File: src/rtl/mem_arbiter_rv32_pkg.sv
// Shared encodings for the RV32 data-memory arbiter: FSM states, requester IDs
// and read/write polarity (matches the cache iRW convention).
package mem_arbiter_rv32_pkg;

  typedef enum logic [1:0] {
    IDLE  = 2'd0,
    ISSUE = 2'd1,
    WAIT  = 2'd2,
    RESP  = 2'd3
  } arb_state_e;

  localparam logic REQ_I = 1'b0;
  localparam logic REQ_D = 1'b1;

  localparam logic RD = 1'b1;
  localparam logic WR = 1'b0;

endpackage

File: src/rtl/arb_pick_rv32.sv
// Combinational winner select between fetch (I) and load/store (D) requests.
// RR_EN selects round-robin on last winner; otherwise D priority with starvation override.
module arb_pick_rv32
  import mem_arbiter_rv32_pkg::*;
#(
  parameter bit RR_EN = 1'b0
) (
  input  logic reqi_i,
  input  logic reqd_i,
  input  logic starve_hit_i,
  input  logic last_win_i,
  output logic grant_o,
  output logic grant_id_o
);

  always_comb begin
    grant_o    = reqi_i | reqd_i;
    grant_id_o = reqd_i ? REQ_D : REQ_I;
    if (reqi_i && reqd_i) begin
      if (RR_EN) begin
        grant_id_o = (last_win_i == REQ_I) ? REQ_D : REQ_I;
      end else begin
        grant_id_o = starve_hit_i ? REQ_I : REQ_D;
      end
    end
  end

endmodule

File: src/rtl/mem_arbiter_rv32.sv
// Serialises fetch and load/store accesses onto the single data-memory port.
// Define ARB_RR_EN for round-robin arbitration; default is D priority with a MAXWAIT starvation guard.
module mem_arbiter_rv32
  import mem_arbiter_rv32_pkg::*;
#(
  parameter int ADDR_W  = 32,
  parameter int LAT     = 1,
  parameter int MAXWAIT = 4
) (
  input  logic              iCLK,
  input  logic              iRSTn,
  input  logic              iReqI,
  input  logic [ADDR_W-1:0] iAddrI,
  output logic [31:0]       oRdataI,
  output logic              oValidI,
  output logic              oStallI,
  input  logic              iReqD,
  input  logic              iRWD,
  input  logic [ADDR_W-1:0] iAddrD,
  input  logic [31:0]       iWdataD,
  output logic [31:0]       oRdataD,
  output logic              oValidD,
  output logic              oStallD,
  output logic              oMEM,
  output logic              oRW,
  output logic [ADDR_W-1:0] oMEMADDR,
  output logic [31:0]       oMEMWDATA,
  input  logic [31:0]       iMEMRDATA
);

  localparam logic [1:0] LAT_M1 = 2'(LAT - 1);

  arb_state_e        state_q, state_d;
  logic              win_q, win_d;
  logic              rw_q, rw_d;
  logic [ADDR_W-1:0] addr_q, addr_d;
  logic [31:0]       wdata_q, wdata_d;
  logic [31:0]       rdata_i_q, rdata_i_d;
  logic [31:0]       rdata_d_q, rdata_d_d;
  logic [1:0]        cnt_q, cnt_d;
  logic              grant, grant_id, starve_hit, last_win;
  logic              arb_now;

  assign arb_now = (state_q == IDLE) && grant;

`ifdef ARB_RR_EN
  localparam bit RR_EN = 1'b1;
  logic last_q, last_d;

  always_ff @(posedge iCLK or negedge iRSTn) begin
    if (!iRSTn) last_q <= REQ_I;
    else        last_q <= last_d;
  end

  always_comb begin
    last_d = last_q;
    if (arb_now) last_d = grant_id;
  end

  assign last_win   = last_q;
  assign starve_hit = 1'b0;
`else
  localparam bit RR_EN = 1'b0;
  localparam int SW    = $clog2(MAXWAIT + 2);
  logic [SW-1:0] starve_q, starve_d;

  always_ff @(posedge iCLK or negedge iRSTn) begin
    if (!iRSTn) starve_q <= '0;
    else        starve_q <= starve_d;
  end

  // Only D grants that overtake a waiting fetch count toward forcing I through.
  always_comb begin
    starve_d = starve_q;
    if (arb_now) begin
      if (grant_id == REQ_I) starve_d = '0;
      else if (iReqI)        starve_d = starve_q + 1'b1;
    end
  end

  assign starve_hit = (starve_q == SW'(MAXWAIT));
  assign last_win   = REQ_I;
`endif

  arb_pick_rv32 #(.RR_EN(RR_EN)) u_pick (
    .reqi_i       (iReqI),
    .reqd_i       (iReqD),
    .starve_hit_i (starve_hit),
    .last_win_i   (last_win),
    .grant_o      (grant),
    .grant_id_o   (grant_id)
  );

  always_comb begin
    state_d   = state_q;
    win_d     = win_q;
    rw_d      = rw_q;
    addr_d    = addr_q;
    wdata_d   = wdata_q;
    cnt_d     = cnt_q;
    rdata_i_d = rdata_i_q;
    rdata_d_d = rdata_d_q;
    case (state_q)
      IDLE: begin
        if (grant) begin
          win_d   = grant_id;
          rw_d    = (grant_id == REQ_D) ? iRWD : RD;
          addr_d  = (grant_id == REQ_D) ? iAddrD : iAddrI;
          wdata_d = (grant_id == REQ_D) ? iWdataD : wdata_q;
          state_d = ISSUE;
        end
      end
      ISSUE: begin
        if (rw_q == WR) begin
          state_d = RESP;
        end else begin
          state_d = WAIT;
          cnt_d   = LAT_M1;
        end
      end
      WAIT: begin
        if (cnt_q == 2'd0) begin
          if (win_q == REQ_D) rdata_d_d = iMEMRDATA;
          else                rdata_i_d = iMEMRDATA;
          state_d = RESP;
        end else begin
          cnt_d = cnt_q - 2'd1;
        end
      end
      default: state_d = IDLE;
    endcase
  end

  always_ff @(posedge iCLK or negedge iRSTn) begin
    if (!iRSTn) begin
      state_q   <= IDLE;
      win_q     <= REQ_I;
      rw_q      <= RD;
      addr_q    <= '0;
      wdata_q   <= '0;
      cnt_q     <= '0;
      rdata_i_q <= '0;
      rdata_d_q <= '0;
    end else begin
      state_q   <= state_d;
      win_q     <= win_d;
      rw_q      <= rw_d;
      addr_q    <= addr_d;
      wdata_q   <= wdata_d;
      cnt_q     <= cnt_d;
      rdata_i_q <= rdata_i_d;
      rdata_d_q <= rdata_d_d;
    end
  end

  assign oMEM      = (state_q == ISSUE);
  assign oRW       = rw_q;
  assign oMEMADDR  = addr_q;
  assign oMEMWDATA = wdata_q;
  assign oRdataI   = rdata_i_q;
  assign oRdataD   = rdata_d_q;
  assign oValidI   = (state_q == RESP) && (win_q == REQ_I);
  assign oValidD   = (state_q == RESP) && (win_q == REQ_D);
  // Stall drops with reset so a frozen pipeline is released while the lost access is retried.
  assign oStallI   = iRSTn & iReqI & ~oValidI;
  assign oStallD   = iRSTn & iReqD & ~oValidD;

endmodule

File: config.mk
export PLATFORM = ihp-sg13g2
export DESIGN_NAME = mem_arbiter_rv32
export DESIGN_NICKNAME = d
export VERILOG_FILES = /design/src/rtl/mem_arbiter_rv32_pkg.sv /design/src/rtl/arb_pick_rv32.sv /design/src/rtl/mem_arbiter_rv32.sv
export SDC_FILE = /design/constraint.sdc
export NUM_CORES = 1
export LEC_CHECK = 0
export BUFFER_PORTS_ARGS = -buffer_cell sg13g2_buf_1
export CAP_MARGIN = 0
export CORE_UTILIZATION = 35
export DETAILED_ROUTE_END_ITERATION = 6
export RECOVER_POWER = 25
export SLEW_MARGIN = 25
export SYNTH_ARGS = -nofsm -noshare
export SYNTH_HDL_FRONTEND = slang
export SYNTH_SLANG_ARGS = --single-unit
File: constraint.sdc
create_clock -name iCLK -period 1.3 [get_ports iCLK]
set_input_delay 0.325 -clock iCLK [delete_from_list [all_inputs] [get_ports iCLK]]
set_output_delay 0.325 -clock iCLK [all_outputs]
set_load 0.05 [all_outputs]
# After elaboration in Yosys (flattened, before gate mapping)
# Index checks and enable logic that the tools add are counted.
dict set report totals {
  register_bits 137
  out_inout_bits 134
  word_cells 56
}
dict set report classes {
  n_addsub 2
  eq_ne 9
  muxes 14
  n_bitwise 8
  n_reduce_logical 14
}
# op n
set op_table {}
lappend op_table {{$mux W32} 1}
lappend op_table {{$reduce_and A3 Y1} 4}
lappend op_table {{$mux W2} 4}
lappend op_table {{$ne A2 B2 Y1 const B} 4}
lappend op_table {{$mux W3} 2}
lappend op_table {{$pmux W2 S3} 1}
lappend op_table {{$reduce_and A2 Y1} 3}
lappend op_table {{$mux W1} 5}
lappend op_table {{$and A1 B1 Y1} 4}
lappend op_table {{$eq A2 B2 Y1 const B} 2}
lappend op_table {{$logic_and A1 B1 Y1} 4}
lappend op_table {{$logic_not A2 Y1} 2}
lappend op_table {{$pmux W2 S2} 1}
lappend op_table {{$add A3 B1 Y3 const B} 1}
lappend op_table {{$eq A3 B3 Y1 const B} 1}
lappend op_table {{$not A1 Y1} 3}
lappend op_table {{$eq A2 B1 Y1 const B} 1}
lappend op_table {{$ne A2 B1 Y1 const B} 1}
lappend op_table {{$reduce_bool A2 Y1} 1}
lappend op_table {{$sub A2 B1 Y2 const B} 1}
lappend op_table {{$or A1 B1 Y1} 1}

# Logic depth before layout (Yosys ltp)
# Gate-level depths: netlist of run 1.
dict set report depth {
  ltp_word 5
  mapped_depth 7
}

# Cells and area by module
# Synthesis of run 1 repeated with hierarchy kept, for this count alone.
dict set report unflattened {
  cells_unflattened 376
  hier_area_um2 10478.1
}
# module instances cells_per_inst area_each_um2 seq_area_each_um2
set by_module_without_submodules {}
lappend by_module_without_submodules {mem_arbiter_rv32 1 373 10454.5 6711.5}
lappend by_module_without_submodules {arb_pick_rv32 1 3 23.6 0.0}

# Worst setup path after synthesis of run 1
# No wires, ideal clock.
dict set report synth_path {
  kind {flip-flop to output port}
  start {register state_q[0]}
  end {output oStallI}
  t_arrival_ns 1.010
  t_required_ns 0.975
  setup_slack_ns -0.035
  stages_incl_launch_ff 4
  path_buffers 1
  path_cell_list {dfrbpq_1 buf_16 and3_1 nor3_1}
}
dict set report synth_between {
  elab_chain_len 4
}
# item line_no
set synth_rtl {}
lappend synth_rtl {{start, declared} mem_arbiter_rv32.sv:33} ;# arb_state_e state_q, state_d;
lappend synth_rtl {{start signal, assigned} mem_arbiter_rv32.sv:145} ;# state_q <= state_d;
lappend synth_rtl {{$eq A2 B2 Y1} mem_arbiter_rv32.sv:162} ;# assign oValidI = (state_q == RESP) && (win_q == REQ_I);
lappend synth_rtl {{$logic_and A1 B1 Y1} mem_arbiter_rv32.sv:162}
lappend synth_rtl {{net oValidI} mem_arbiter_rv32.sv:15} ;# output logic oValidI,
lappend synth_rtl {{$not A1 Y1} mem_arbiter_rv32.sv:165} ;# assign oStallI = iRSTn & iReqI & ~oValidI;
lappend synth_rtl {{$and A1 B1 Y1} mem_arbiter_rv32.sv:165}
lappend synth_rtl {{end, declared} mem_arbiter_rv32.sv:16} ;# output logic oStallI,
# The timed path passes the listed nets, and every way through them passes these cells.

# Final worst setup path of run 1
dict set report layout_path {
  start {register state_q[0]}
  end {output oStallI}
}
dict set report layout_between {
  elab_chain_len 4
}
# item line_no
set layout_rtl {}
lappend layout_rtl {{$eq A2 B2 Y1} mem_arbiter_rv32.sv:162}
lappend layout_rtl {{$logic_and A1 B1 Y1} mem_arbiter_rv32.sv:162}
lappend layout_rtl {{$not A1 Y1} mem_arbiter_rv32.sv:165}
lappend layout_rtl {{$and A1 B1 Y1} mem_arbiter_rv32.sv:165}
# No other way between the ends.

==> results of run 1 <==
## flip-flops by register name, indices dropped and copies added, names as in the netlist
register and count:
oMEMADDR 32, win_q 1, cnt_q 2, oRdataD 32
oRdataI 32, starve_q 3, oMEMWDATA 32, oRW 1
state_q 2
## layout by cell type, fill, tap and decap left out, drive strengths merged, types with 4 or more instances in the layout
| master | netlist | final |
|---|---|---|
| buf | 22 | 382 |
| mux2 | 160 | 160 |
| dfrbpq | 137 | 137 |
| inv | 5 | 14 |
| nand2 | 9 | 9 |
| o21ai | 6 | 6 |
| and2 | 4 | 4 |
| nor3 | 4 | 4 |
## metrics by stage
stage          power [mW]  hold slack, ps  area, µm²
2_1_floorplan       15.48           263.4      10780
3_3_place_gp        17.01           277.5      12670
3_5_place_dp        17.13           289.3      12670
4_1_cts             22.46           117.6      14300
5_1_grt             23.21           66.18      14350
6_report            22.33           149.4      14350
## power breakdown
part / internal [mW] / switching [mW]
clock: 3.66 / 1.50
combinational: 2.76 / 5.05
sequential: 8.63 / 0.737
total: 15.0 / 7.28
## routing by layer
metal / GRT usage / wire length (µm)
Metal5: 0 / 0
Metal4: 0 / 200
Metal3: 0.1233 / 11330
Metal2: 0.1758 / 12730
## cells by family (layout without fill, tap and decap cells)
| family | count (synthesis) | after routing | share of synthesized area |
|---|---|---|---|
| AND/OR/NAND/NOR | 34 | 34 | 0.02815 |
| flip-flops | 137 | 137 | 0.6236 |
| XOR/XNOR | 1 | 1 | 0.001349 |
| multiplexers | 160 | 160 | 0.2701 |
| AO/OA/AOI/OAI | 11 | 11 | 0.01011 |
| buffers and inverters | 27 | 396 | 0.06676 |
## area by class of cell
| class | instances | area share |
|---|---|---|
| Inverter | 5 | 0.002023 |
| Clock buffer | 49 | 0.1048 |
| Timing Repair Buffer | 333 | 0.1876 |
| Sequential cell | 137 | 0.4682 |
| Clock inverter | 9 | 0.003414 |
| Multi-Input combinational cell | 206 | 0.2339 |
## repair_timing
item,in CTS,in global routing
setup buffers,3,7
resized for setup,14,5
pin swaps,2,3
endpoints found under the setup margin,5,14
## worst max path at each step
stage,to,cells past startpoint,start
finish,oStallI,4,state_q[0]$_DFFE_PN0P_
global route,oStallI,4,state_q[0]$_DFFE_PN0P_
CTS,oStallI,4,state_q[0]$_DFFE_PN0P_
detailed placement,oMEMADDR[19]$_DFFE_PN0P_,7,iReqI
global placement,oMEMADDR[16]$_DFFE_PN0P_,7,iReqI
floorplan,oMEMWDATA[10]$_DFFE_PN0P_,7,iReqI
==> flow_summary.toml, run 1 <==
[worst_setup_path]
max_stage_delay_ps = 180
start_kind = "flip-flop"
reg2reg_slack_ps = 90
crit_top_cell = "buf_8"
crit_type = "reg2out"
path_cells = "buf_8 > and3_2 > nor3_2 > buf_8"
crit_buf_inv = 2
rr_worst_depth = 7
arrival_ps = 960
crit_family = "simple AND/OR/NAND/NOR gates"
crit_path_top_delay_cell = "dfrbpq_2"
critPathCaptureType = "primary output"
r2r_start = "state_q[0]$_DFFE_PN0P_"
crit_fanout = 4
worstPathRequired_ps = 980
r2r-end = "oRdataI[1]$_DFFE_PN0P_"

[finish]
seq_area_um2 = 6719
drive_above_1_share = 0.1286
instances_no_fill = 739
final_nets = 865
area_growth_pct = 33.33
nFillCells = 1696
multi_input_area_um2 = 3357
final_util = 0.4723
antennaDiodeCount = 0

[floorplan]
die_height_um = 210.4
io_pins = 267
core_um2 = 30380
initial_core_util = 0.3543
die_area_um2 = 44250
die_x_um = 210.4
tap_cells = 0
rows = 46

[timing]
hold_viol_final = 0
fin_crit_sh = 0.9861
setup_tns_ps = 0
drv_slew = 0
drv_fanout = 1
rsz0062_at_grt = "yes"
max_slew_margin = 0.8874
fmax_mhz = 780.0
layout_setup_ws_ps = 18.01
setup_viol = 0
finClkSkew_ps = 20.02
max_slew.worst_pin.slew_ps = 282.4
fin_crit_ps = 1282

[synth]
ys_top_cells_by_area = "dfrbpq_1, mux2_1, buf_16"
synth_flop_cell = "dfrbpq_1"
ys_types = 24
syn_nets = 503
ys_seq_area_frac = 0.6236
yosysTopAreaCell = "dfrbpq_1"
synth_top_cell_area_share = 0.6236
yosysMostFrequentCell = "mux2_1"
synth_top_cells_by_count = "mux2_1, dfrbpq_1, buf_16"
netlist_instances = 370
synth_seq_cells = 137
synth_area_um2 = 10760
yosysWarnings = 1
syn_area_per_cell_um2 = 29.09

[drt]
num_vias = 4136
vias_per_cell = 5.597
wl_per_cell_um = 32.83
drcViolationCount = 0
ant_nets = 0
drt_iter0_markers = 155
wl_um = 24260
dr.pass1.iters = 4

[grt]
grt_usage = 0.07346
grt_remaining_overflow = 0
grt_pass1_vias = 4719
grt_pass1_wl_um = 36350
grt_max_degree = 17
grt_antenna_before_repair = 0

[power_and_ir_drop]
vdd.ir_drop.worst_uv = 13480
power_density_nw_per_um2 = 1556
p_leak_nw = 1122

[cts]
tritoncts = "done"
clkSinkCount = 137
clock_path_buffers = 3
ctsHoldBuffers = 0
insertion_delay_ps = 380
cts-root-buf = "buf_8"
numCtsBuffers = 49
htree_levels = 5
clkTransAtPathRegs_ps = 20

[place]
place_ws_ps = -31.11
finalWeightedCongestion = 0.6267
port_buffers = 266
dpl.hpwl_um = 19710
dp.cells = 671

[outcome]
failed_checks = "fanout limit"
status = "finished with violations"

[min_path]
min_path_cells = 2
min_path_type = "in2reg"
hold_path_end = "oRdataD[13]$_DFFE_PN0P_"
holdCritStartpoint = "iMEMRDATA[13]"

[run]
drv_cap = 0
No activity file was read; power rests on OpenSTA's default activity.
==> inputs of run 2 (changes only) <==
--- a/config.mk
+++ b/config.mk
@@ -7,7 +7,7 @@
 export LEC_CHECK = 0
 export BUFFER_PORTS_ARGS = -buffer_cell sg13g2_buf_1
 export CAP_MARGIN = 0
-export CORE_UTILIZATION = 35
+export CORE_UTILIZATION = 25
 export DETAILED_ROUTE_END_ITERATION = 6
 export RECOVER_POWER = 25
 export SLEW_MARGIN = 25
==> run 2 against run 1 <==
Against the previous run: the run still ends with fanout limit unresolved; clock-buffer cell count unchanged; critical path depth is the same; die area rose by 33%; clock skew shrank 13 ps; wire length decreased by 1.7%; first-iteration DRC count down 23%; clock power grew 0.8%; non-clock buffer count increased by 5; combinational power is essentially flat; via count down 2.8%; maximum frequency increased by 1.0%; worst hold slack is essentially flat; critical path type unchanged; largest cell class unchanged.
==> flow_summary.toml, run 2 (synthesis gave the netlist of run 1 again) <==
[drt]
num_vias = 4022
drt_iter0_markers = 119
wl_per_cell_um = 32.04
ant_nets = 0
vias_per_cell = 5.406
wl_um = 23840
drcViolationCount = 0
dr.pass1.iters = 4

[finish]
area_growth_pct = 33.87
final_cell_mix = "buf_1, mux2_1, dfrbpq_1, buf_8, buf_16"
layout_commonest_cell = "buf_1"
final_util = 0.3412
final_nets = 870
fin_area_um2 = 14410
antennaDiodeCount = 0
drive_above_1_share = 0.1277

[power_and_ir_drop]
p_leak_nw = 1857
vdd.ir_drop.worst_uv = 13330
power_density_nw_per_um2 = 1551

[timing]
max_slew_margin = 0.8956
drv_slew = 0
finClkSkew_ps = 7.373
fmax_mhz = 787.8
max_slew.worst_pin.slew_ps = 261.7
hold_viol_final = 0
setup_viol = 0
rsz0062_at_grt = "yes"
drv_fanout = 1
fin_crit_sh = 0.9764
fin_crit_ps = 1269

[cts]
clkSinkCount = 137
cts-root-buf = "buf_8"
tritoncts = "done"
clkTransAtPathRegs_ps = 30
insertion_delay_ps = 360
clock_path_buffers = 3
htree_levels = 5
numCtsBuffers = 49

[place]
finalWeightedCongestion = 0.6004
dpl.hpwl_um = 19300
port_buffers = 266
place_area_um2 = 12770

[floorplan]
die_height_um = 242.5
die_area_um2 = 58800
rows = 54
core_um2 = 42230
tap_cells = 0
initial_core_util = 0.2549
io_pins = 267
die_x_um = 242.5

[worst_setup_path]
crit_type = "reg2out"
worstSetupStartpoint = "state_q[1]$_DFFE_PN0P_"
worstPathRequired_ps = 980
r2r_start = "state_q[1]$_DFFE_PN0P_"
critPathCaptureType = "primary output"
arrival_ps = 940
start_kind = "flip-flop"
crit_fanout = 3

[outcome]
status = "finished with violations"
failed_checks = "fanout limit"

[grt]
grt_pass1_vias = 4678
grt_max_degree = 17
grt_usage = 0.05348
gr-usage-metal3 = 0.09951
grt_antenna_before_repair = 1
grt_pass1_wl_um = 34680
grt.busiest_layer = "Metal2"
grt.metal2_usage = 0.1152
grtUsagemetal4 = 0
grt_remaining_overflow = 0

[min_path]
holdCritStartpoint = "iWdataD[5]"
min_path_type = "in2reg"

[run]
drv_cap = 0
[run 2: where the power goes]
group	switching (mW)	total [mW]	internal, mW
Combinational	5.01	7.82	2.81
Sequential	0.702	9.33	8.63
Clock	1.54	5.20	3.66
Total	7.25	22.3	15.1
[run 2: repair_timing]
action	4_1_cts	5_1_grt
resized for setup	14	7
endpoints found under the setup margin	5	40
setup buffers	4	4
endpoints found under the hold margin	0	0
cloned	0	0
hold buffers	0	0
pin swaps	3	4
[run 2: worst max-delay path, stage by stage (launching register included)]
cell and delay [ps]:
dfrbpq_2 190, buf_8 80, and3_2 110, nor3_2 90
buf_8 110
[run 2: layout make-up]
| class | instances | area [µm²] |
|---|---|---|
| fill | 2621 | 27820 |
| sequential | 137 | 6717 |
| multi-input combinational | 206 | 3353 |
| timing repair buffer | 338 | 2756 |
| clock buffer | 49 | 1504 |
| clock inverter | 9 | 48.99 |
| inverter | 5 | 29.03 |
[run 2: path summary, 6_finish.rpt]
kind                                       endpoint  slack (ps)  cells past startpoint
min reg2reg                    cnt_q[1]$_DFFE_PN0P_         280                      1
min in group asynchronous   starve_q[0]$_DFFE_PN0P_         350                      2
max in group asynchronous  oMEMADDR[16]$_DFFE_PN0P_         190                      5
min                        oMEMWDATA[5]$_DFFE_PN0P_         150                      2
max reg2reg                 oRdataD[25]$_DFFE_PN0P_         110                      5
max                                         oStallI          30                      4
[run 2: per-stage QoR]
step           TNS [ps]  power [mW]  hold WS [ps]  instances  setup slack (ps)
5_1_grt          -117.8       23.25         113.1        744            -45.69
3_5_place_dp     -62.38       17.12         279.4        678            -21.72
4_1_cts          -24.91       22.51         120.0        740            -21.88
3_3_place_gp     -134.8       17.10         275.2        678            -18.88
2_1_floorplan         0       15.48         263.4        370             161.6
6_report              0       22.35         149.1        744             30.68
[run 2: metal layers]
metal	share of wire	vias to the layer above	wire, µm
Metal4	0.0026	0	63
Metal5	0	-	0
Metal2	0.48	1841	11400
Metal3	0.52	16	12370
Metal1	-	2165	-
==> inputs of run 3 (changes only) <==
--- a/config.mk
+++ b/config.mk
@@ -9,6 +9,7 @@
 export CAP_MARGIN = 0
 export CORE_UTILIZATION = 25
 export DETAILED_ROUTE_END_ITERATION = 6
+export MAX_ROUTING_LAYER = Metal4
 export RECOVER_POWER = 25
 export SLEW_MARGIN = 25
 export SYNTH_ARGS = -nofsm -noshare
==> run 3 against run 2 <==
Against the previous run: the flow still finishes with violations (fanout limit); critical path depth unchanged; first-iteration DRC count grew 2.5%; setup slack worse by 4.7 ps; sequential cell count unchanged; power about the same; wire length about the same; final cell count is the same; clock skew is 0.94 ps lower; clock power barely moved; maximum frequency down 0.37%; critical path type unchanged; highest routed layer unchanged.
==> flow_summary.toml, run 3 (synthesis gave the netlist of run 1 again) <==
[cts]
clkTransAtPathRegs_ps = 30
clock_path_buffers = 3
tritoncts = "done"
ctsHoldBuffers = 0
numCtsBuffers = 49
htree_levels = 5
clkSinkCount = 137
cts-root-buf = "buf_8"
insertion_delay_ps = 360

[run]
drv_cap = 0

[floorplan]
die_height_um = 242.5
io_pins = 267
tap_cells = 0
rows = 54
die_x_um = 242.5
core_um2 = 42230
initial_core_util = 0.2549
die_area_um2 = 58800

[grt]
grt_pass1_wl_um = 34750
grt_pass1_vias = 4704
grt_remaining_overflow = 0
grt_antenna_before_repair = 1
grt_usage = 0.07403
grt_max_degree = 17

[power_and_ir_drop]
vdd.ir_drop.worst_uv = 13340
sw_frac_of_total = 0.3248
p_clk_frac = 0.233
seq_power_share = 0.417
power_density_nw_per_um2 = 1552
p_leak_nw = 1857
p_switching_mw = 7.263
internal_power_mw = 15.10
p_comb_frac = 0.350

[worst_setup_path]
crit_family = "buffers and inverters"
reg2reg_slack_ps = 110
crit_fanout = 5
path_cells = "buf_8 > and3_1 > nor3_2 > buf_8"
max_stage_delay_ps = 190
start_kind = "flip-flop"
crit_type = "reg2out"
worstPathRequired_ps = 980
arrival_ps = 950
critPathCaptureType = "primary output"
crit_path_top_delay_cell = "dfrbpq_2"
crit_buf_inv = 2
crit_top_cell = "buf_8"

[min_path]
min_path_type = "in2reg"

[timing]
fmax_mhz = 784.9
drv_slew = 0
finClkSkew_ps = 6.437
drv_fanout = 1
setup_viol = 0
max_slew_margin = 0.8940
max_slew.worst_pin.slew_ps = 265.7
layout_setup_ws_ps = 26.00
rsz0062_at_grt = "yes"
fin_crit_sh = 0.9800
fin_crit_ps = 1274
hold_viol_final = 0

[drt]
wl_per_cell_um = 32.05
dr.pass1.iters = 4
ant_nets = 0
wl_metal4_um = 42
wl_um = 23850
drt-metal2-wl_um = 11440
num_vias = 4015
drt_iter0_markers = 122
dr_wl_metal3_um = 12370
drcViolationCount = 0
vias_per_cell = 5.397

[finish]
seq_area_um2 = 6717
nFillCells = 2621
drive_above_1_share = 0.1277
antennaDiodeCount = 0
final_util = 0.3412
multi_input_area_um2 = 3353
final_cell_mix = "buf_1, mux2_1, dfrbpq_1, buf_8, buf_16"
final_nets = 870
area_growth_pct = 33.87
layout_commonest_cell = "buf_1"

[place]
port_buffers = 266
place_ws_ps = -21.72
dpl.hpwl_um = 19300
finalWeightedCongestion = 0.7582

[outcome]
status = "finished with violations"
failed_checks = "fanout limit"
-- run 3: layer usage --
metal | global-route usage | share of wire | vias up
Metal1 | - | - | 2166
Metal2 | 0.1157 | 0.48 | 1835
Metal3 | 0.09945 | 0.52 | 14
Metal4 | 0 | 0.0018 | 0
Metal5 | - | 0 | -
-- run 3: worst register-to-register path, delay by kind of cell (launching register included) --
kind / cells / stage delay, ps
buf+inv: 2 / 320
flops: 1 / 200
mux: 1 / 160
simple gates: 2 / 410
-- run 3: layout make-up --
| type | instances | area share |
|---|---|---|
| repair buffers | 338 | 0.1913 |
| multi-input cells | 206 | 0.2327 |
| flip-flops and latches | 137 | 0.4662 |
| inverters | 5 | 0.002015 |
| clock inverters | 9 | 0.003400 |
| clock buffers | 49 | 0.1044 |
-- run 3: worst paths after layout --
kind / start / endpoint / depth (start not counted)
max in group asynchronous: iRSTn / oMEMADDR[16]$_DFFE_PN0P_ / 5
min in group asynchronous: iRSTn / starve_q[0]$_DFFE_PN0P_ / 2
setup / recovery: state_q[0]$_DFFE_PN0P_ / oStallD / 4
hold / removal: iWdataD[5] / oMEMWDATA[5]$_DFFE_PN0P_ / 2
setup reg to reg: state_q[1]$_DFFE_PN0P_ / oRdataD[18]$_DFFE_PN0P_ / 5
hold reg to reg: cnt_q[1]$_DFFE_PN0P_ / cnt_q[1]$_DFFE_PN0P_ / 1
-- run 3: power groups by stage --
stage               Combinational (mW)  Clock [mW]  Sequential, mW
finish                            7.83        5.20            9.33
global route                      8.22        5.51            9.53
CTS                               7.86        5.29            9.36
detailed placement                7.74           0            9.38
global placement                  7.70           0            9.39
floorplan                         3.00           0            12.5
-- run 3: per-stage QoR --
| stage | std cells | instance area, µm² | total power [mW] | hold slack, ps | setup TNS, ps |
|---|---|---|---|---|---|
| floorplan | 370 | 10780 | 15.48 | 263.4 | 0 |
| global placement | 678 | 12770 | 17.10 | 275.2 | -134.8 |
| detailed placement | 678 | 12770 | 17.12 | 279.4 | -62.38 |
| CTS | 740 | 14410 | 22.51 | 120.0 | -24.91 |
| global route | 744 | 14410 | 23.25 | 112.4 | -110.7 |
| finish | 744 | 14410 | 22.36 | 148.0 | 0 |
-- run 3: what timing repair did --
item / in CTS / in global routing
resized for setup: 14 / 7
setup buffers: 4 / 4
endpoints found under the setup margin: 5 / 40
pin swaps: 3 / 4
